--- config.mk ---
export PLATFORM = ihp-sg13g2
export DESIGN_NAME = wb_bus_arbiter
export DESIGN_NICKNAME = d
export VERILOG_FILES = /design/src/rtl/wb_bus_arbiter_pkg.sv /design/src/rtl/wb_timeout_counter.sv /design/src/rtl/wb_bus_arbiter.sv
export SDC_FILE = /design/constraint.sdc
export NUM_CORES = 1
export LEC_CHECK = 0
export BUFFER_PORTS_ARGS = -buffer_cell sg13g2_buf_2
export CORE_MARGIN = 20
export CORE_UTILIZATION = 25
export DETAILED_ROUTE_END_ITERATION = 10
export GPL_TIMING_DRIVEN = 1
export PLACE_DENSITY = 0.67
export SYNTH_ARGS = -nofsm -noshare
export SYNTH_HDL_FRONTEND = slang
export SYNTH_SLANG_ARGS = --single-unit
--- constraint.sdc ---
create_clock -name clk_i -period 1.1 [get_ports clk_i]
set_input_delay 0.22 -clock clk_i [delete_from_list [all_inputs] [get_ports clk_i]]
set_output_delay 0.22 -clock clk_i [all_outputs]
set_load 0.01 [all_outputs]
--- src/rtl/wb_bus_arbiter_pkg.sv ---
`default_nettype none
// ============================================================================
//  Module      : wb_bus_arbiter_pkg
//  Description : Shared state encodings, grant encodings and the round-robin
//                pick function for the two-master Wishbone arbiter.
//  Revision    : 1.0 - initial release
// ============================================================================
package wb_bus_arbiter_pkg;

    // Arbiter FSM states
    localparam logic [1:0] ARB_IDLE = 2'd0;
    localparam logic [1:0] ARB_GNT0 = 2'd1;
    localparam logic [1:0] ARB_GNT1 = 2'd2;

    // One-hot grant encodings presented on grant_o, {m1, m0}
    localparam logic [1:0] GRANT_NONE = 2'b00;
    localparam logic [1:0] GRANT_M0   = 2'b01;
    localparam logic [1:0] GRANT_M1   = 2'b10;

    // Round-robin choice: a lone requester wins; on a tie the master that
    // was not granted last wins.
    function automatic logic [1:0] arb_pick(
        input logic req0,
        input logic req1,
        input logic last
    );
        if (req0 && req1) begin
            return last ? ARB_GNT0 : ARB_GNT1;
        end else if (req0) begin
            return ARB_GNT0;
        end else if (req1) begin
            return ARB_GNT1;
        end
        return ARB_IDLE;
    endfunction

endpackage
`default_nettype wire

--- src/rtl/wb_timeout_counter.sv ---
`default_nettype none
// ============================================================================
//  Module      : wb_timeout_counter
//  Description : Counts unanswered strobe cycles of the granted master and
//                raises a single-cycle expire pulse on the last allowed
//                cycle. TIMEOUT_CYCLES = 0 disables expiry entirely.
//  Revision    : 1.0 - initial release
// ============================================================================
module wb_timeout_counter
    import wb_bus_arbiter_pkg::*;
#(
    parameter int TIMEOUT_CYCLES = 255
) (
    input  logic clk,
    input  logic rst,
    input  logic i_clear,
    input  logic i_enable,
    output logic o_expire
);

    localparam int c_cnt_w = (TIMEOUT_CYCLES > 0) ? $clog2(TIMEOUT_CYCLES + 1) : 1;
    localparam logic [c_cnt_w-1:0] c_last_cnt =
        (TIMEOUT_CYCLES > 0) ? c_cnt_w'(TIMEOUT_CYCLES - 1) : '0;
    localparam bit c_enabled = (TIMEOUT_CYCLES > 0);

    logic [c_cnt_w-1:0] r_count;

    // Expiry fires in the cycle that would be the TIMEOUT_CYCLES-th
    // unanswered strobe; i_enable already excludes ack/err cycles.
    assign o_expire = c_enabled & i_enable & (r_count == c_last_cnt);

    // Count unanswered strobe cycles; restart on response, grant change or expiry
    always_ff @(posedge clk) begin
        if (rst) begin
            r_count <= '0;
        end else if (i_clear || o_expire) begin
            r_count <= '0;
        end else if (i_enable) begin
            r_count <= r_count + c_cnt_w'(1);
        end
    end

endmodule
`default_nettype wire

--- src/rtl/wb_bus_arbiter.sv ---
`default_nettype none
// ============================================================================
//  Module      : wb_bus_arbiter
//  Description : Two-master / one-slave Wishbone classic arbiter. Round-robin
//                grant with burst lock on cyc, bus timeout, combinational
//                request/response muxing and per-master pipeline stalls.
//  Revision    : 1.0 - initial release
// ============================================================================
module wb_bus_arbiter
    import wb_bus_arbiter_pkg::*;
#(
    parameter int ADDR_W         = 32,
    parameter int DATA_W         = 32,
    parameter int TIMEOUT_CYCLES = 255
) (
    input  logic                clk_i,
    input  logic                rst_i,
    // master 0 (data port)
    input  logic                m0_cyc_i,
    input  logic                m0_stb_i,
    input  logic                m0_we_i,
    input  logic [ADDR_W-1:0]   m0_adr_i,
    input  logic [DATA_W-1:0]   m0_dat_i,
    input  logic [DATA_W/8-1:0] m0_sel_i,
    output logic [DATA_W-1:0]   m0_dat_o,
    output logic                m0_ack_o,
    output logic                m0_err_o,
    output logic                m0_stall_o,
    // master 1 (fetch port)
    input  logic                m1_cyc_i,
    input  logic                m1_stb_i,
    input  logic                m1_we_i,
    input  logic [ADDR_W-1:0]   m1_adr_i,
    input  logic [DATA_W-1:0]   m1_dat_i,
    input  logic [DATA_W/8-1:0] m1_sel_i,
    output logic [DATA_W-1:0]   m1_dat_o,
    output logic                m1_ack_o,
    output logic                m1_err_o,
    output logic                m1_stall_o,
    // slave side
    output logic                s_cyc_o,
    output logic                s_stb_o,
    output logic                s_we_o,
    output logic [ADDR_W-1:0]   s_adr_o,
    output logic [DATA_W-1:0]   s_dat_o,
    output logic [DATA_W/8-1:0] s_sel_o,
    input  logic [DATA_W-1:0]   s_dat_i,
    input  logic                s_ack_i,
    input  logic                s_err_i,
    // status
    output logic [1:0]          grant_o,
    output logic                timeout_o
);

    logic [1:0] r_state;
    logic [1:0] w_state_nxt;
    logic       r_last;
    logic       w_req0;
    logic       w_req1;
    logic       w_gnt0;
    logic       w_gnt1;
    logic       w_expire;
    logic       w_cnt_en;
    logic       w_cnt_clr;

    assign w_req0 = m0_cyc_i & m0_stb_i;
    assign w_req1 = m1_cyc_i & m1_stb_i;
    assign w_gnt0 = (r_state == ARB_GNT0);
    assign w_gnt1 = (r_state == ARB_GNT1);

    // Timeout bookkeeping: count strobe cycles of the owner that get no
    // response, restart whenever the slave answers or ownership moves.
    assign w_cnt_en  = ((w_gnt0 & m0_stb_i) | (w_gnt1 & m1_stb_i)) & ~s_ack_i & ~s_err_i;
    assign w_cnt_clr = s_ack_i | s_err_i | (w_state_nxt != r_state);

    wb_timeout_counter #(
        .TIMEOUT_CYCLES (TIMEOUT_CYCLES)
    ) u_timeout (
        .clk      (clk_i),
        .rst      (rst_i),
        .i_clear  (w_cnt_clr),
        .i_enable (w_cnt_en),
        .o_expire (w_expire)
    );

    // Next-state: hold the owner while its cyc is high, otherwise re-arbitrate
    // in the same cycle; a timeout always sends the FSM back to idle.
    always_comb begin
        w_state_nxt = r_state;
        case (r_state)
            ARB_IDLE: begin
                w_state_nxt = arb_pick(w_req0, w_req1, r_last);
            end
            ARB_GNT0: begin
                if (w_expire) begin
                    w_state_nxt = ARB_IDLE;
                end else if (!m0_cyc_i) begin
                    w_state_nxt = arb_pick(w_req0, w_req1, r_last);
                end
            end
            ARB_GNT1: begin
                if (w_expire) begin
                    w_state_nxt = ARB_IDLE;
                end else if (!m1_cyc_i) begin
                    w_state_nxt = arb_pick(w_req0, w_req1, r_last);
                end
            end
            default: begin
                w_state_nxt = ARB_IDLE;
            end
        endcase
    end

    // State and last-granted register; last tracks whichever master owns the bus
    always_ff @(posedge clk_i) begin
        if (rst_i) begin
            r_state <= ARB_IDLE;
            r_last  <= 1'b1;
        end else begin
            r_state <= w_state_nxt;
            if (w_state_nxt == ARB_GNT0) begin
                r_last <= 1'b0;
            end else if (w_state_nxt == ARB_GNT1) begin
                r_last <= 1'b1;
            end
        end
    end

    // Request mux toward the slave and response demux back to the owner only
    always_comb begin
        s_cyc_o  = 1'b0;
        s_stb_o  = 1'b0;
        s_we_o   = 1'b0;
        s_adr_o  = '0;
        s_dat_o  = '0;
        s_sel_o  = '0;
        m0_ack_o = 1'b0;
        m0_err_o = 1'b0;
        m0_dat_o = '0;
        m1_ack_o = 1'b0;
        m1_err_o = 1'b0;
        m1_dat_o = '0;
        if (w_gnt0) begin
            s_cyc_o  = m0_cyc_i & ~w_expire;
            s_stb_o  = m0_stb_i & ~w_expire;
            s_we_o   = m0_we_i;
            s_adr_o  = m0_adr_i;
            s_dat_o  = m0_dat_i;
            s_sel_o  = m0_sel_i;
            m0_ack_o = s_ack_i;
            m0_err_o = s_err_i | w_expire;
            m0_dat_o = s_dat_i;
        end else if (w_gnt1) begin
            s_cyc_o  = m1_cyc_i & ~w_expire;
            s_stb_o  = m1_stb_i & ~w_expire;
            s_we_o   = m1_we_i;
            s_adr_o  = m1_adr_i;
            s_dat_o  = m1_dat_i;
            s_sel_o  = m1_sel_i;
            m1_ack_o = s_ack_i;
            m1_err_o = s_err_i | w_expire;
            m1_dat_o = s_dat_i;
        end
    end

    // A requesting master stalls unless it owns the bus and gets a response
    assign m0_stall_o = w_req0 & ~(w_gnt0 & (s_ack_i | s_err_i | w_expire));
    assign m1_stall_o = w_req1 & ~(w_gnt1 & (s_ack_i | s_err_i | w_expire));

    assign grant_o   = w_gnt1 ? GRANT_M1 : (w_gnt0 ? GRANT_M0 : GRANT_NONE);
    assign timeout_o = w_expire;

endmodule
`default_nettype wire

# == After elaboration in Yosys (flattened, before gate mapping) ==
# Index checks and enable logic that the tools add are counted.
# word_totals
register_bits,11
input_bits,178
wordCells,87
# classes
mux,47
bitwise,25
n_eq_ne,6
addsub,1
reduce_logical,5
# op_table
op,count
32-bit two-way mux,7
1-bit two-way mux,25
2-bit two-way mux,12
1-bit bitwise AND,15
"8-bit by 1-bit adder with 8-bit output, second input constant",1
"8-bit equality test, second input constant",1
4-bit two-way mux,2
2-bit case mux with 3 select lines,1
1-bit NOT,5
1-bit OR,5
"2-bit by 1-bit equality test with 1-bit output, second input constant",2
"2-bit equality test, second input constant",2
2-bit zero test,1
2-bit inequality test,1
2-bit nonzero test,1
2-bit OR reduction,1
1-bit logical AND,1
1-bit logical OR,1

# == Depth between registers and ports, before layout ==
# Gate-level depths: netlist of the first run.
# depth
depth_word,16
mapped_depth,7
ltp_nobuf,5

# == By module ==
# From an unflattened synthesis of the first run, not the netlist that was laid out.
# hier_totals
cells_unflattened,322
hier_area_um2,3519.1
# modules_own_cells
mod,n_inst,seq_area_each_um2,cells_per_inst,area_each_um2
wb_bus_arbiter,1,147.0,276,2744.4
wb_timeout_counter,1,391.9,46,774.7

# == Worst setup path before layout of the first run ==
# No wires, ideal clock.
# synth_timing
path_type,in2out
start,input port s_err_i
end,output port m0_stall_o
arrival_time_ns,1.055
n_path_buf,1
setup_slack_ns,-0.175
path_stages,6
cell_sequence,or2_1 buf_2 or2_1 nor4_2 or2_2 a21oi_1
# synth_between
elab_chain_cells,7
# synth_lines
item,line,text
from (decl),wb_bus_arbiter.sv:49,"input logic s_err_i,"
1-bit NOT,wb_bus_arbiter.sv:73,assign w_cnt_en = ((w_gnt0 & m0_stb_i) | (w_gnt1 & m1_stb_i)) & ~s_ack_i & ~s_err_i;
1-bit bitwise AND,wb_bus_arbiter.sv:73,
1-bit bitwise AND,wb_timeout_counter.sv:30,assign o_expire = c_enabled & i_enable & (r_count == c_last_cnt);
named net timeout_o,wb_bus_arbiter.sv:52,output logic timeout_o
1-bit OR,wb_bus_arbiter.sv:167,assign m0_stall_o = w_req0 & ~(w_gnt0 & (s_ack_i | s_err_i | w_expire));
1-bit bitwise AND,wb_bus_arbiter.sv:167,
1-bit NOT,wb_bus_arbiter.sv:167,
1-bit bitwise AND,wb_bus_arbiter.sv:167,
to (decl),wb_bus_arbiter.sv:28,"output logic m0_stall_o,"
# The timed path passes the listed nets, and every way through them passes these cells.

# == Worst setup path after layout of the first run ==
# layout_timing
start,register r_state[1]
end,output port m1_err_o
# layout_between
elab_chain_cells,9
# layout_lines
item,line,text
from (decl),wb_bus_arbiter.sv:55,logic [1:0] r_state;
from (signal assigned),wb_bus_arbiter.sv:120,r_state <= w_state_nxt;
2-bit by 1-bit equality test with 1-bit output / 2-bit equality test (equally long branches),"wb_bus_arbiter.sv:68, wb_bus_arbiter.sv:69",
1-bit bitwise AND,wb_bus_arbiter.sv:73,
1-bit OR,wb_bus_arbiter.sv:73,
1-bit bitwise AND (2 in a row),wb_bus_arbiter.sv:73,
1-bit bitwise AND,wb_timeout_counter.sv:30,
1-bit OR,wb_bus_arbiter.sv:161,m1_err_o = s_err_i | w_expire;
1-bit two-way mux,wb_bus_arbiter.sv:153,end else if (w_gnt1) begin
1-bit two-way mux (*),wb_bus_arbiter.sv:143,if (w_gnt0) begin
to (decl),wb_bus_arbiter.sv:38,"output logic m1_err_o,"
# Mark *: on every way between the ends. The rest lies on a longest branch, timed or not.

==> results.sh, run 1 <==
export IMPL_status="finished, violations left"
export IMPL_violations="setup timing"
export IMPL_synth_top_area_share_pct=23.5
export IMPL_worst_r2r_endpoint="u_timeout.r_count[1]$_SDFFE_PP0P_"
export IMPL_slew_headroom_pct=92.0
export IMPL_yosysTopAreaCell="a22oi_1"
export IMPL_place_area_mm2=0.00696
export IMPL_place_detailed_hpwl_mm=18.1
export IMPL_antenna_found_initial=0
export IMPL_critPathKind="flop to primary output"
export IMPL_synth_area_leaders="a22oi_1 (23%), and2_1 (19%), dfrbpq_1 (16%)"
export IMPL_final_common_cell="buf_2"
export IMPL_critPathMaxFanout=4
export IMPL_wl_per_cell_um=28.9
export IMPL_synth_distinct_cells=25
export IMPL_fin_ws_ns=-0.260
export IMPL_gr_total_overflow=0
export IMPL_cp_slowest_cell="dfrbpq_2"
export IMPL_grtUsageTotal_pct=10.7
export IMPL_synth_simple_area_share_pct=34.4
export IMPL_drv_fanout=0
export IMPL_critPathRequiredTime_ns=0.88
export IMPL_wl_mm=21.1
export IMPL_slowest_delay_ns=0.20
export IMPL_diodes=0
export IMPL_setup_violations=154
export IMPL_layout_drive_gt1_share_pct=57.1
export IMPL_tritoncts="built"
export IMPL_die_area_mm2=0.0239
export IMPL_powerDensity_mw_per_mm2=229
export IMPL_peakVddDrop_mv=6.57
export IMPL_firstDrtPassIters=4
export IMPL_max_freq_mhz=736
export IMPL_io_pins=322
export IMPL_tap_cells=0
export IMPL_synth_seq_cells=11
export IMPL_hold_start="rst_i"
export IMPL_critical_path_arrival_ns=1.14
export IMPL_holdPathEnd="r_state[1]$_SDFF_PP0_"
export IMPL_worstHoldPathCells=2
export IMPL_die_w_um=155
export IMPL_min_period_ns=1.36
export IMPL_rows=29
export IMPL_crit_chain="nand3b_1, and2_1, nor4_2, buf_2, nor2_2, nor2b_1, buf_2"
export IMPL_via_per_inst=5.12
export IMPL_rrSetupSlack_ns=-0.06
export IMPL_num_vias=3730
export IMPL_final_cell_mix="buf_2 (327), inv_1 (72), a22oi_1 (71), and2_1 (66), buf_1 (39)"
export IMPL_slew_violations=0
export IMPL_yosysWarnings=1
export IMPL_grt_pass1_wl_mm=28.4
export IMPL_fillers=624
export IMPL_grt_max_degree=9
export IMPL_rsz0062_at_grt="true"
export IMPL_die_h_um=155
export IMPL_drtIter0Drc=194
export IMPL_core_area_mm2=0.0125
export IMPL_muxShareOfSynthArea_pct=0
export IMPL_numClockSinks=11
export IMPL_ctsHoldBuffers=0
export IMPL_yosysSeqAreaShare_pct=16.4
export IMPL_start_util_pct=26.2
export IMPL_critical_path_endpoint_type="primary output"
export IMPL_cts_max_level=1
export IMPL_hold_viol=0
export IMPL_cts_buffers=3
export IMPL_synth_area_mm2=0.00328
export IMPL_fin_area_mm2=0.00849
export IMPL_finalNetCount=908
export IMPL_gp_congestion=0.652
export IMPL_multiInputGateArea_mm2=0.00218
export IMPL_area_growth_pct=159
export IMPL_grt_pass1_vias=3529
export IMPL_post_place_cells=696
export IMPL_skew_ns=0.00337
export IMPL_io_buffers=321
export IMPL_clk_latency_ns=0.17
export IMPL_cts_root_buf="buf_4"
export IMPL_finalCritPeriodShare_pct=124
export IMPL_synth_xor_area_share_pct=3.54
export IMPL_synth_avg_cell_area_um2=10.3
export IMPL_p_leak_nw=364
export IMPL_fin_cells=729
export IMPL_hold_path_class="primary input to flop"
export IMPL_crit_family="simple AND/OR/NAND/NOR gates"
export IMPL_ant_nets=0
export IMPL_drc=0
export IMPL_tightestPinTransition_ns=0.201
export IMPL_reg2reg_depth=9
export IMPL_cp_start_kind="flop"
export IMPL_cp_common_cell="buf_2"
export IMPL_crit_buf_inv=2
export IMPL_timing_rr_start="r_state[0]$_SDFF_PP0_"
export IMPL_synth_compound_area_share_pct=26.5
export IMPL_seqCellArea_um2=543
export IMPL_maxCapViolations=0
export IMPL_synth_cells=320
export IMPL_synth_comb_area_leader="simple AND/OR/NAND/NOR gates"
export IMPL_cts_clk_slew_worst_paths_ns=0.04
export IMPL_clock_path_buffers=2
export IMPL_cp_startpoint="r_state[1]$_SDFF_PP0_"
==> through the flow <==
| step | total power, W | setup WS, ns | hold WS (ns) | setup TNS, ns | utilization [%] |
|---|---|---|---|---|---|
| 3_5_place_dp | 0.00146 | -0.145 | 0.343 | -1.67 | 55.6 |
| 2_1_floorplan | 0.000868 | -0.146 | 0.273 | -1.40 | - |
| 3_3_place_gp | 0.00144 | -0.106 | 0.328 | -0.745 | 55.6 |
| 6_report | 0.00195 | -0.260 | 0.207 | -22.02 | 67.8 |
| 4_1_cts | 0.00180 | -0.194 | 0.185 | -17.37 | 62.2 |
| 5_1_grt | 0.00204 | -0.344 | 0.193 | -33.60 | 67.8 |
==> flip-flops by register name, summed over array words and instances (netlist names) <==
signal             cells
u_timeout.r_count      8
r_last                 1
r_state                2
==> logic make-up after synthesis <==
| kind of cell | after synthesis |
|---|---|
| buf+inv | 101 |
| flops | 11 |
| xor+xnor | 8 |
| other cells | 1 |
| simple gates | 117 |
| compound gates | 82 |
==> final cells by class <==
class | count | share of cell area (%)
multi-input cells | 207 | 25.7
repair buffers | 424 | 61.7
clock inverters | 1 | 0.0641
inverters | 72 | 4.64
flip-flops and latches | 11 | 6.39
tie cells | 11 | 0.941
clock buffers | 3 | 0.513
==> where the power goes <==
part / internal [W] / switching, W
clock network: 0.000103 / 0.0000895
logic: 0.000727 / 0.000474
registers: 0.000548 / 0.00000425
total: 0.00138 / 0.000567
==> worst max path at each step <==
stage | to | slack (ns) | cells past startpoint
after global placement | m0_err_o | -0.11 | 8
after global routing | m1_err_o | -0.34 | 7
after floorplan | m0_stall_o | -0.15 | 6
final | m1_err_o | -0.26 | 7
after CTS | s_stb_o | -0.19 | 7
after detailed placement | m0_err_o | -0.14 | 8
==> cell usage after synthesis <==
master,n
or2_1,2
tiehi,1
buf_2,1
xor2_1,3
nand4_1,2
inv_1,72
nand3b_1,2
nor3_1,4
o21ai_1,4
buf_1,26
nand3_1,4
and2_1,67
nor4_1,4
nand2b_1,1
nor2_1,9
nand2_1,6
or2_2,2
a21oi_1,7
nor3_2,8
buf_4,2
a22oi_1,71
xnor2_1,5
dfrbpq_1,11
nor4_2,1
nor2b_1,5
==> worst register-to-register path, delay by kind of cell (launching register included) <==
| kind | cells | stage delay (ns) |
|---|---|---|
| AO/OA/AOI/OAI | 1 | 0.07 |
| buffers and inverters | 4 | 0.41 |
| AND/OR/NAND/NOR | 4 | 0.36 |
| flip-flops | 1 | 0.21 |
==> timing repair <==
item                                    in CTS  in global routing
setup buffers                               26                 11
endpoints found under the setup margin     147                155
pin swaps                                   57                 97
gates resized for setup                     67                 48
==> metal layers <==
| layer | wire length (µm) | vias to the layer above | GRT usage [%] | share of wire (%) |
|---|---|---|---|---|
| Metal5 | 0 | - | 0 | 0 |
| Metal4 | 827 | 0 | 0.231 | 3.9 |
| Metal3 | 8590 | 128 | 15.8 | 41 |
| Metal2 | 11600 | 1729 | 28.4 | 55 |
| Metal1 | - | 1873 | - | - |
Note: power is estimated with default switching activity, not from simulation.
==> run 2: changes to the inputs <==
- GPL_TIMING_DRIVEN: 1 -> 0
- clock period: 1.1 -> 1.2 ns (I/O delays scaled with it)
==> results.sh, run 2 (same netlist as run 1, synthesis figures left out) <==
export IMPL_cts_root_buf="buf_4"
export IMPL_status="finished, violations left"
export IMPL_rsz0062_at_grt="true"
export IMPL_maxCapViolations=0
export IMPL_io_pins=322
export IMPL_crit_chain="buf_2, nand3b_1, and2_2, nor4_2, buf_2, or2_2, a21oi_2, buf_2"
export IMPL_reg_largest_list="u_timeout.r_count (8), r_state (2), r_last (1)"
export IMPL_clock_path_buffers=2
export IMPL_cts_max_level=1
export IMPL_clk_latency_ns=0.18
export IMPL_cp_slowest_cell="dfrbpq_2"
export IMPL_crit_cells=8
export IMPL_post_route_util_pct=61.9
export IMPL_fin_area_mm2=0.00775
export IMPL_cp_startpoint="r_state[0]$_SDFF_PP0_"
export IMPL_cts_buffers=3
export IMPL_die_h_um=155
export IMPL_rrSetupSlack_ns=-0.04
export IMPL_hold_path_class="primary input to flop"
export IMPL_grt_max_degree=9
export IMPL_slowest_delay_ns=0.20
export IMPL_setup_violations=149
export IMPL_post_place_cells=673
export IMPL_tightestPinTransition_ns=0.247
export IMPL_powerDensity_mw_per_mm2=217
export IMPL_drv_fanout=0
export IMPL_via_per_inst=5.21
export IMPL_finalCritPeriodShare_pct=117
export IMPL_slew_headroom_pct=90.1
export IMPL_drc=0
export IMPL_critPathMaxFanout=4
export IMPL_peakVddDrop_mv=7.04
export IMPL_finalNetCount=873
export IMPL_timing_rr_start="r_state[0]$_SDFF_PP0_"
export IMPL_skew_ns=0.00660
export IMPL_critical_path_endpoint_type="primary output"
export IMPL_finalSetupTns_ns=-14.53
export IMPL_core_area_mm2=0.0125
export IMPL_diodes=0
export IMPL_die_area_mm2=0.0239
export IMPL_numClockSinks=11
export IMPL_start_util_pct=26.2
export IMPL_final_cell_mix="buf_2 (322), inv_1 (72), a22oi_1 (71), and2_1 (66), buf_8 (43)"
export IMPL_io_buffers=321
export IMPL_p_leak_nw=384
export IMPL_critPathRequiredTime_ns=0.96
export IMPL_place_detailed_hpwl_mm=17.9
export IMPL_critPathKind="flop to primary output"
export IMPL_rows=29
export IMPL_cp_start_kind="flop"
export IMPL_firstDrtPassIters=4
export IMPL_ctsHoldBuffers=0
export IMPL_fin_cells=694
export IMPL_cts_clk_slew_worst_paths_ns=0.05
export IMPL_tritoncts="built"
export IMPL_grt_pass1_wl_mm=28.3
export IMPL_worst_r2r_endpoint="u_timeout.r_count[1]$_SDFFE_PP0P_"
export IMPL_wl_mm=20.8
export IMPL_die_w_um=155
export IMPL_largest_reg_flops=8
export IMPL_fin_ws_ns=-0.205
export IMPL_gp_congestion=0.660
export IMPL_wl_per_cell_um=30.0
export IMPL_critical_path_arrival_ns=1.16
export IMPL_largest_register="u_timeout.r_count"
export IMPL_layout_drive_gt1_share_pct=57.8
export IMPL_hold_viol=0
export IMPL_slew_violations=0
export IMPL_drtIter0Drc=139
export IMPL_tap_cells=0
export IMPL_min_period_ns=1.40
export IMPL_max_freq_mhz=712
export IMPL_ant_nets=0
export IMPL_reg2reg_depth=9
export IMPL_crit_family="simple AND/OR/NAND/NOR gates"
export IMPL_violations="setup timing"
export IMPL_crit_buf_inv=3
export IMPL_antenna_found_initial=0
export IMPL_gr_total_overflow=0
export IMPL_grt_pass1_vias=3412
export IMPL_place_area_mm2=0.00645
export IMPL_crit_end="m1_stall_o"
export IMPL_area_growth_pct=136
export IMPL_cp_common_cell="buf_2"
export IMPL_fillers=696
export IMPL_grtUsageTotal_pct=10.9
export IMPL_final_common_cell="buf_2"
export IMPL_num_vias=3613
run 2: cell count changes in the layout (fill, tap and decap cells not counted), moves of 5 or more:
cell and delta:
buf_16 -18, buf_1 -29, buf_8 +15, buf_2 -5
run 2: power breakdown:
part	total (W)	switching [W]	internal [W]
clock network	0.000183	0.0000885	0.0000946
registers	0.000506	0.00000431	0.000502
logic	0.000991	0.000412	0.000579
total	0.00168	0.000505	0.00118
run 2: cell type report:
cell class              instances  area [µm²]  share of cell area, %
flip-flops and latches         11         543                   7.00
plain buffers                  28         688                   8.87
clock buffers                   3        43.5                  0.562
clock inverters                 1        5.44                 0.0702
tie cells                      11        79.8                   1.03
multi-input cells             207        2140                   27.6
repair buffers                361        3860                   49.8
inverters                      72         394                   5.08
run 2: repair_timing:
action                     4_1_cts  5_1_grt
resized for setup              137        4
pin swaps                       42        4
setup endpoints to repair      154      154
setup buffers                   17        1
run 2: per-stage QoR:
step | worst slack (ns) | total power, W | hold slack [ns]
2_1_floorplan | -0.0865 | 0.000794 | 0.293
3_3_place_gp | -0.365 | 0.00122 | 0.335
3_5_place_dp | -0.524 | 0.00125 | 0.328
4_1_cts | -0.180 | 0.00167 | 0.193
5_1_grt | -0.287 | 0.00176 | 0.195
6_report | -0.205 | 0.00168 | 0.199
run 2: layer usage:
| layer | share of wire, % | vias to the layer above | wire length [µm] | GRT usage (%) |
|---|---|---|---|---|
| Metal2 | 53 | 1665 | 11100 | 28.6 |
| Metal3 | 42 | 145 | 8810 | 16.3 |
| Metal1 | - | 1803 | - | - |
| Metal4 | 4.5 | 0 | 941 | 0.0579 |
| Metal5 | 0 | - | 0 | 0 |
run 2: worst min path at each step:
stage                     slack (ns)                                end                              start  cells after the start
final                           0.20              r_state[1]$_SDFF_PP0_                              rst_i                      2
after global routing            0.19              r_state[1]$_SDFF_PP0_                              rst_i                      2
after CTS                       0.19              r_state[1]$_SDFF_PP0_                              rst_i                      2
after detailed placement        0.33  u_timeout.r_count[5]$_SDFFE_PP0P_  u_timeout.r_count[5]$_SDFFE_PP0P_                      2
after global placement          0.33  u_timeout.r_count[5]$_SDFFE_PP0P_  u_timeout.r_count[5]$_SDFFE_PP0P_                      2
after floorplan                 0.29              r_state[1]$_SDFF_PP0_                              rst_i                      1
run 2: worst register-to-register path, delay by kind of cell, from the launching register on:
family / cells / stage delay [ns]
DFF: 1 / 0.20
and+or+nand+nor: 4 / 0.45
AOI/OAI and AO/OA: 1 / 0.07
buffers and inverters: 4 / 0.41
